### src/rtl/seq_det_pkg.sv
// Shared defaults and helpers for the serial pattern detector.
// The optional match counter is controlled by SEQ_DET_MATCH_CNT_EN.
package seq_det_pkg;

  localparam int PAT_W_DEF = 4;
  localparam int CNT_W_DEF = 8;

  // Bits needed to hold a fill count of 0..pat_w inclusive.
  function automatic int fill_w(input int pat_w);
    return $clog2(pat_w + 1);
  endfunction

endpackage

### src/rtl/seq_detect_param_sat_counter.sv
// Saturating up-counter with synchronous clear; clear wins over increment.
// Instantiated by seq_detect_param only when SEQ_DET_MATCH_CNT_EN is defined.
module sat_counter
  import seq_det_pkg::*;
#(
  parameter int W = CNT_W_DEF
) (
  input  logic         clk,
  input  logic         reset,
  input  logic         inc,
  input  logic         clr,
  output logic [W-1:0] count
);

  logic [W-1:0] count_q, count_d;

  always_comb begin
    count_d = count_q;
    if (clr) begin
      count_d = '0;
    end else if (inc && (count_q != {W{1'b1}})) begin
      count_d = count_q + 1'b1;
    end
  end

  always_ff @(posedge clk) begin
    if (reset) begin
      count_q <= '0;
    end else begin
      count_q <= count_d;
    end
  end

  assign count = count_q;

endmodule

### src/rtl/seq_detect_param.sv
// Serial pattern detector with overlap/non-overlap modes and a registered match pulse.
// Define SEQ_DET_MATCH_CNT_EN to build the saturating match counter; otherwise match_cnt is 0.
module seq_detect_param
  import seq_det_pkg::*;
#(
  parameter int PAT_W = PAT_W_DEF,
  parameter int CNT_W = CNT_W_DEF
) (
  input  logic             clk,
  input  logic             reset,
  input  logic             d_in,
  input  logic             d_valid,
  input  logic             cfg_load,
  input  logic [PAT_W-1:0] pattern_in,
  input  logic             overlap_en,
  input  logic             clr_cnt,
  output logic             q_out,
  output logic [CNT_W-1:0] match_cnt
);

  localparam int FW = fill_w(PAT_W);
  localparam logic [FW-1:0] FILL_FULL = FW'(PAT_W);

  logic [PAT_W-1:0] pat_q, pat_d;
  logic [PAT_W-1:0] hist_q, hist_d;
  logic [FW-1:0]    fill_q, fill_d;
  logic [FW-1:0]    fill_inc;
  logic             q_q, q_d;
  logic             match;

  always_comb begin
    pat_d    = pat_q;
    hist_d   = hist_q;
    fill_d   = fill_q;
    q_d      = 1'b0;
    match    = 1'b0;
    fill_inc = (fill_q == FILL_FULL) ? FILL_FULL : fill_q + 1'b1;
    if (cfg_load) begin
      // A bit arriving with the load is dropped so the new pattern starts clean.
      pat_d  = pattern_in;
      hist_d = '0;
      fill_d = '0;
    end else if (d_valid) begin
      hist_d = {hist_q[PAT_W-2:0], d_in};
      fill_d = fill_inc;
      if ((fill_inc == FILL_FULL) && (hist_d == pat_q)) begin
        match  = 1'b1;
        q_d    = 1'b1;
        fill_d = overlap_en ? FILL_FULL : '0;
      end
    end
  end

  always_ff @(posedge clk) begin
    if (reset) begin
      pat_q  <= '0;
      hist_q <= '0;
      fill_q <= '0;
      q_q    <= 1'b0;
    end else begin
      pat_q  <= pat_d;
      hist_q <= hist_d;
      fill_q <= fill_d;
      q_q    <= q_d;
    end
  end

  assign q_out = q_q;

`ifdef SEQ_DET_MATCH_CNT_EN
  sat_counter #(
    .W(CNT_W)
  ) u_cnt (
    .clk  (clk),
    .reset(reset),
    .inc  (match),
    .clr  (clr_cnt),
    .count(match_cnt)
  );
`else
  logic unused_cnt_inputs;
  assign unused_cnt_inputs = clr_cnt ^ match;
  assign match_cnt = '0;
`endif

endmodule
### config.mk
export PLATFORM = asap7
export DESIGN_NAME = seq_detect_param
export DESIGN_NICKNAME = d
export VERILOG_FILES = /design/src/rtl/seq_det_pkg.sv /design/src/rtl/seq_detect_param_sat_counter.sv /design/src/rtl/seq_detect_param.sv
export SDC_FILE = /design/constraint.sdc
export NUM_CORES = 1
export LEC_CHECK = 0
export BUFFER_PORTS_ARGS = -buffer_cell BUFx2_ASAP7_75t_R
export CORE_AREA = 1 1 5.4 5.6
export CORNER = BC
export DETAILED_ROUTE_END_ITERATION = 12
export DIE_AREA = 0 0 6.4 6.6
export GPL_TIMING_DRIVEN = 0
export PLACE_DENSITY_LB_ADDON = 0.1
export SLEW_MARGIN = 40
export SYNTH_ARGS = -nofsm -noshare
export SYNTH_HDL_FRONTEND = slang
export SYNTH_SLANG_ARGS = --single-unit
### constraint.sdc
# times in ps, capacitances in fF
create_clock -name clk -period 180 [get_ports clk]
set_input_delay 36 -clock clk [delete_from_list [all_inputs] [get_ports clk]]
set_output_delay 36 -clock clk [all_outputs]
set_load 5 [all_outputs]
==> out/qor.yml, run 1 <==
sta:
  slew_viol_final: 0
  clock_skew_ps: 2.631
  hold_viol_final: 0
  grt_setup_unrepaired: "false"
  setup_viol: 0
  fin_crit_ps: 137.9
  finalCritPeriodShare: 0.7660
  slew_headroom: 0.8896
  whs_ps: 17.82
  worstMarginPinSlew_ps: 35.33
  setup_tns_ps: 0
  setup_slack_ps: 42.12
  fmax_mhz: 7253
synth:
  syn-cell-area_um2: 8.223
  async_flop_share: 0
  yosysTopAreaCell: "DFFHQNx1"
  synthDistinctLibCells: 18
  syn_inst: 66
  ys_warn_count: 1
  ys_seq_elements: 11
  yosys-top-cells-area: "DFFHQNx1, BUFx2, NAND2x1"
  dominantRegCellSynth: "DFFHQNx1"
  syn_area_per_cell_um2: 0.1246
  synth_top_cell_area_share: 0.3901
  yosysMostFrequentCell: "DFFHQNx1"
  ys_seq_area_frac: 0.3901
  synth_common_cells: "DFFHQNx1, BUFx2, NAND2x1, NOR2x1"
global_routing:
  grt_start_max_net_pins: 10
  grt_pass1_wl_um: 194
  grt_pass1_vias: 505
  grt_util_all_layers: 0.03745
  grt-ovfl-total: 0
power_and_ir_drop:
  seq_power_share: 0.427
  comb_power_share: 0.163
  intPower_w: 0.0001735
  power.share.clock: 0.410
  power_density_nw_per_um2: 21990
  p_leak_nw: 6.143
  power.total_w: 0.0002309
  ir_drop_mv: 4.939
  p_sw_w: 0.00005740
  swShare: 0.2486
clocking:
  cts.htree.levels: 1
  root_buffer: "BUFx2"
  insertion_delay_ps: 31
  clock_sinks: 11
  cts.hold.buffers_added: 0
  cts.clk_slew.worst_paths_ps: 18
  cts_tree: "done"
  clockBufferDepth: 2
  cts_buffers: 3
  cts-resized-gates: 0
  post_cts.repair.setup_buffers: 0
routing:
  vias: 516
  dr.pass1.iters: 2
  antenna_left: 0
  drtIter0Drc: 8
  drcViolationCount: 0
  drt-total-wl_um: 114
  wl_per_cell_um: 0.9744
  avgViaCountPerCell: 4.410
floorplanning:
  start_util: 0.4352
  die_x_um: 6.400
  dieArea_um2: 42.24
  io_pins: 20
  placementRows: 16
  die_h_um: 6.600
  core_um2: 18.90
place:
  hpwlAfterDp_um: 90.50
  gp_congestion: 0.4776
  place_inst: 113
  port_buffers: 8
  post-place-ws_ps: 31.72
critical_path:
  criticalPathCategory: "reg -> reg"
  r2r_cells: 4
  cp-start-kind: "register"
  cp-end-kind: "register"
  crit_fanout: 2
  arrival_ps: 167
  cp.required_ps: 209
hold_path:
  hp-class: "in -> reg"
  holdPathStages: 2
layout:
  drive_above_1_share: 0.4118
  area_delta_synth_final_pct: 27.66
  diodes: 0
  stdcell_count: 117
  nets: 97
status:
  run_status: "finished clean"
run:
  cap_violations: 0
## logic make-up after synthesis
logic type / share of synthesized area
buffers and inverters: 0.1223
DFF: 0.3901
and+or+nand+nor: 0.2252
xor gates and xnor gates: 0.1046
AOI/OAI and AO/OA: 0.1525
other: 0.005319
## power by group through the flow
stage          registers, W  logic [W]  clock network [W]
5_1_grt           0.0000987  0.0000392          0.0000991
6_report          0.0000986  0.0000377          0.0000946
3_3_place_gp       0.000102  0.0000375                  0
4_1_cts           0.0000987  0.0000377          0.0000949
3_5_place_dp       0.000102  0.0000375                  0
2_1_floorplan      0.000102  0.0000315                  0
## cell usage in the layout, fill, tap and decap left out, types with 2 or more instances in the layout
cell and n:
AO21x1 3, BUFx2 21, DFFHQNx1 11, INVx1 5
NAND2x1 8, NOR2x1 6, OA211x2 5, OA21x2 4
OR3x1 3, TIELOx1 8, XNOR2x1 2, XOR2x1 2
## through the flow
stage                     cell area [µm²]    util
after floorplan                     8.529       -
after global placement              10.05  0.5316
after detailed placement            10.05  0.5316
after CTS                           10.50  0.5556
after global routing                10.50  0.5556
final                               10.50  0.5556
## state kept, by name, indices dropped and copies added, names as in the netlist
name / flops
pat_q: 4
fill_q: 3
hist_q: 3
q_out: 1
## per-layer routing
metal | routed length, µm | vias to the layer above | global-route usage
M3 | 42 | 34 | 0.05633
M2 | 49 | 238 | 0.08004
M5 | 8 | 0 | 0.02824
M4 | 14 | 15 | 0.02353
M1 | - | 229 | -
M6 | 0 | 0 | 0
M7 | 0 | - | 0
## worst max-delay path: stages, from the launching register on
cell and delay [ps]:
DFFHQNx1 45, XOR2x1 21, OR4x1 27, AO21x1 19, OA211x2 23
## worst paths after layout
path / from / end / slack (ps)
hold reg to reg: pat_q[1]$_SDFFE_PP0P_ / pat_q[1]$_SDFFE_PP0P_ / 49
setup reg to reg: hist_q[2]$_SDFFE_PP0P_ / fill_q[2]$_SDFFE_PP0P_ / 42
hold / removal: reset / pat_q[3]$_SDFFE_PP0P_ / 18
setup / recovery: hist_q[2]$_SDFFE_PP0P_ / fill_q[2]$_SDFFE_PP0P_ / 42
## final cells by class
| cell class | count | area [µm²] |
|---|---|---|
| multi-input cells | 38 | 3.966 |
| repair buffers | 8 | 0.5832 |
| well taps | 32 | 0.9331 |
| clock buffers | 4 | 0.4520 |
| fillers | 107 | 8.398 |
| tie cells | 8 | 0.3499 |
| plain buffers | 10 | 0.7290 |
| inverters | 6 | 0.2770 |
| flip-flops and latches | 11 | 3.208 |
(Power assumes the default switching activity.)
==> run 2: changes to the inputs <==
Clock period 180 ps to 140 ps, I/O delays scaled along.
==> run 2 against run 1 <==
Effect of this change: critical path depth stayed put; non-clock buffer count is 2 higher; total power is 29% higher; sequential share of layout area is 0.50 points lower; final cell count is 1.7% higher; fmax is 1.1% higher; sequential power is 28% higher; global-route usage stayed put; sequential cell count stayed put; clock power is 28% higher; design area is 1.7% higher; register-to-register slack worse by 39 ps; critical endpoint unchanged; largest cell class unchanged.
==> out/qor.yml, run 2 (synthesized netlist as in run 1, its figures left out) <==
status:
  run_status: "finished clean"
routing:
  antenna_left: 0
  drtIter0Drc: 4
  vias: 529
  drcViolationCount: 0
  drt-total-wl_um: 116
  dr.pass1.iters: 2
  wl_per_cell_um: 0.9748
  avgViaCountPerCell: 4.445
place:
  dpl_cell_area_um2: 10.05
  gp_congestion: 0.4776
  hpwlAfterDp_um: 90.50
  port_buffers: 8
layout:
  area_delta_synth_final_pct: 29.79
  fillers: 108
  nets: 99
  layout_commonest_cell: "BUFx2"
  finalInstanceArea_um2: 10.67
  diodes: 0
  reg_top3: "pat_q x4, fill_q x3, hist_q x3"
  largest-register: "pat_q"
  largest_reg_flops: 4
  final_cell_mix: "BUFx2, DFFHQNx1, NAND2x1, TIELOx1, NOR2x1"
  drive_above_1_share: 0.4253
floorplanning:
  die_x_um: 6.400
  dieArea_um2: 42.24
  die_h_um: 6.600
  io_pins: 20
  placementRows: 16
  core_um2: 18.90
  start_util: 0.4352
clocking:
  clock_sinks: 11
  root_buffer: "BUFx2"
  clockBufferDepth: 2
  cts_tree: "done"
  cts_buffers: 3
  insertion_delay_ps: 31
  cts.clk_slew.worst_paths_ps: 18
  cts-resized-gates: 0
  cts.htree.levels: 1
power_and_ir_drop:
  p_leak_nw: 6.406
  ir_drop_mv: 6.362
  power.total_w: 0.0002979
  power_density_nw_per_um2: 27920
sta:
  slew_headroom: 0.8878
  worstMarginPinSlew_ps: 35.92
  grt_setup_unrepaired: "false"
  fin_crit_ps: 136.4
  slew_viol_final: 0
  clock_skew_ps: 2.619
  hold_viol_final: 0
  setup_viol: 0
  finalCritPeriodShare: 0.9745
  whs_ps: 9.844
  fmax_mhz: 7329
critical_path:
  crit_fanout: 2
  arrival_ps: 165
  r2r_cells: 4
  cp-start-kind: "register"
  r2r_slack_ps: 4
  critPathLaunch: "pat_q[3]$_SDFFE_PP0P_"
  cp-end-kind: "register"
  reg2reg_to: "fill_q[2]$_SDFFE_PP0P_"
  crit-reg2reg-launch: "pat_q[3]$_SDFFE_PP0P_"
  cp-endpoint: "fill_q[2]$_SDFFE_PP0P_"
  criticalPathCategory: "reg -> reg"
  cp.required_ps: 169
global_routing:
  grt_pass1_wl_um: 194
  grt_start_max_net_pins: 10
  grt_pass1_vias: 505
  grt-ovfl-total: 0
  grt_util_all_layers: 0.03745
hold_path:
  hp-class: "in -> reg"
run:
  cap_violations: 0
## run 2: cell count changes in the layout (fill, tap and decap cells not counted)
cell   before  now
BUFx3       0    2
## run 2: timing repair
action                                  CTS  global route
endpoints found under the setup margin    0             1
setup buffers                             0             2
hold buffers                              0             0
## run 2: worst min path at each step
| stage | startpoint | endpoint | slack [ps] | depth (start not counted) |
|---|---|---|---|---|
| floorplan | d_valid | q_out$_SDFF_PP0_ | 31 | 2 |
| global placement | reset | pat_q[3]$_SDFFE_PP0P_ | 45 | 2 |
| detailed placement | reset | pat_q[3]$_SDFFE_PP0P_ | 45 | 2 |
| CTS | reset | pat_q[3]$_SDFFE_PP0P_ | 10 | 2 |
| global route | reset | pat_q[3]$_SDFFE_PP0P_ | 9 | 2 |
| finish | reset | pat_q[3]$_SDFFE_PP0P_ | 10 | 2 |
## run 2: power by group
part	leakage, nW	switching [W]	total, W	internal [W]
clock	0.359	0.0000448	0.000121	0.0000767
sequential	1.80	0.00000366	0.000126	0.000123
combinational	4.25	0.0000255	0.0000501	0.0000246
total	6.41	0.0000739	0.000298	0.000224
## run 2: metal layers
metal / vias to the layer above / GRT usage / wire, µm
M1: 233 / - / -
M2: 248 / 0.08004 / 49
M3: 33 / 0.05633 / 44
M4: 15 / 0.02353 / 13
M5: 0 / 0.02824 / 8
M6: 0 / 0 / 0
M7: - / 0 / 0
## run 2: critical path: stages, from the launching register on
cell and delay, ps:
DFFHQNx1 43, XOR2x1 21, OR4x1 27, AO21x1 19
OA211x2 23
## run 2: layout make-up
cell class                      count  area, µm²  area share
Multi-Input combinational cell     38      3.966      0.3716
Sequential cell                    11      3.208      0.3005
Tap cell                           32     0.9331     0.08743
Timing Repair Buffer               10     0.7582     0.07104
Buffer                             10     0.7290     0.06831
Clock buffer                        4     0.4520     0.04235
Tie cell                            8     0.3499     0.03279
Inverter                            6     0.2770     0.02596
## run 2: per-stage QoR
step,utilization,worst slack (ps),setup TNS (ps),instances
after floorplan,-,2.314,0,73
after global placement,0.5316,-1.413,-1.413,113
after detailed placement,0.5316,-1.391,-1.391,113
after CTS,0.5556,2.638,0,117
after global routing,0.5648,0.8641,0,119
final,0.5648,3.563,0,119
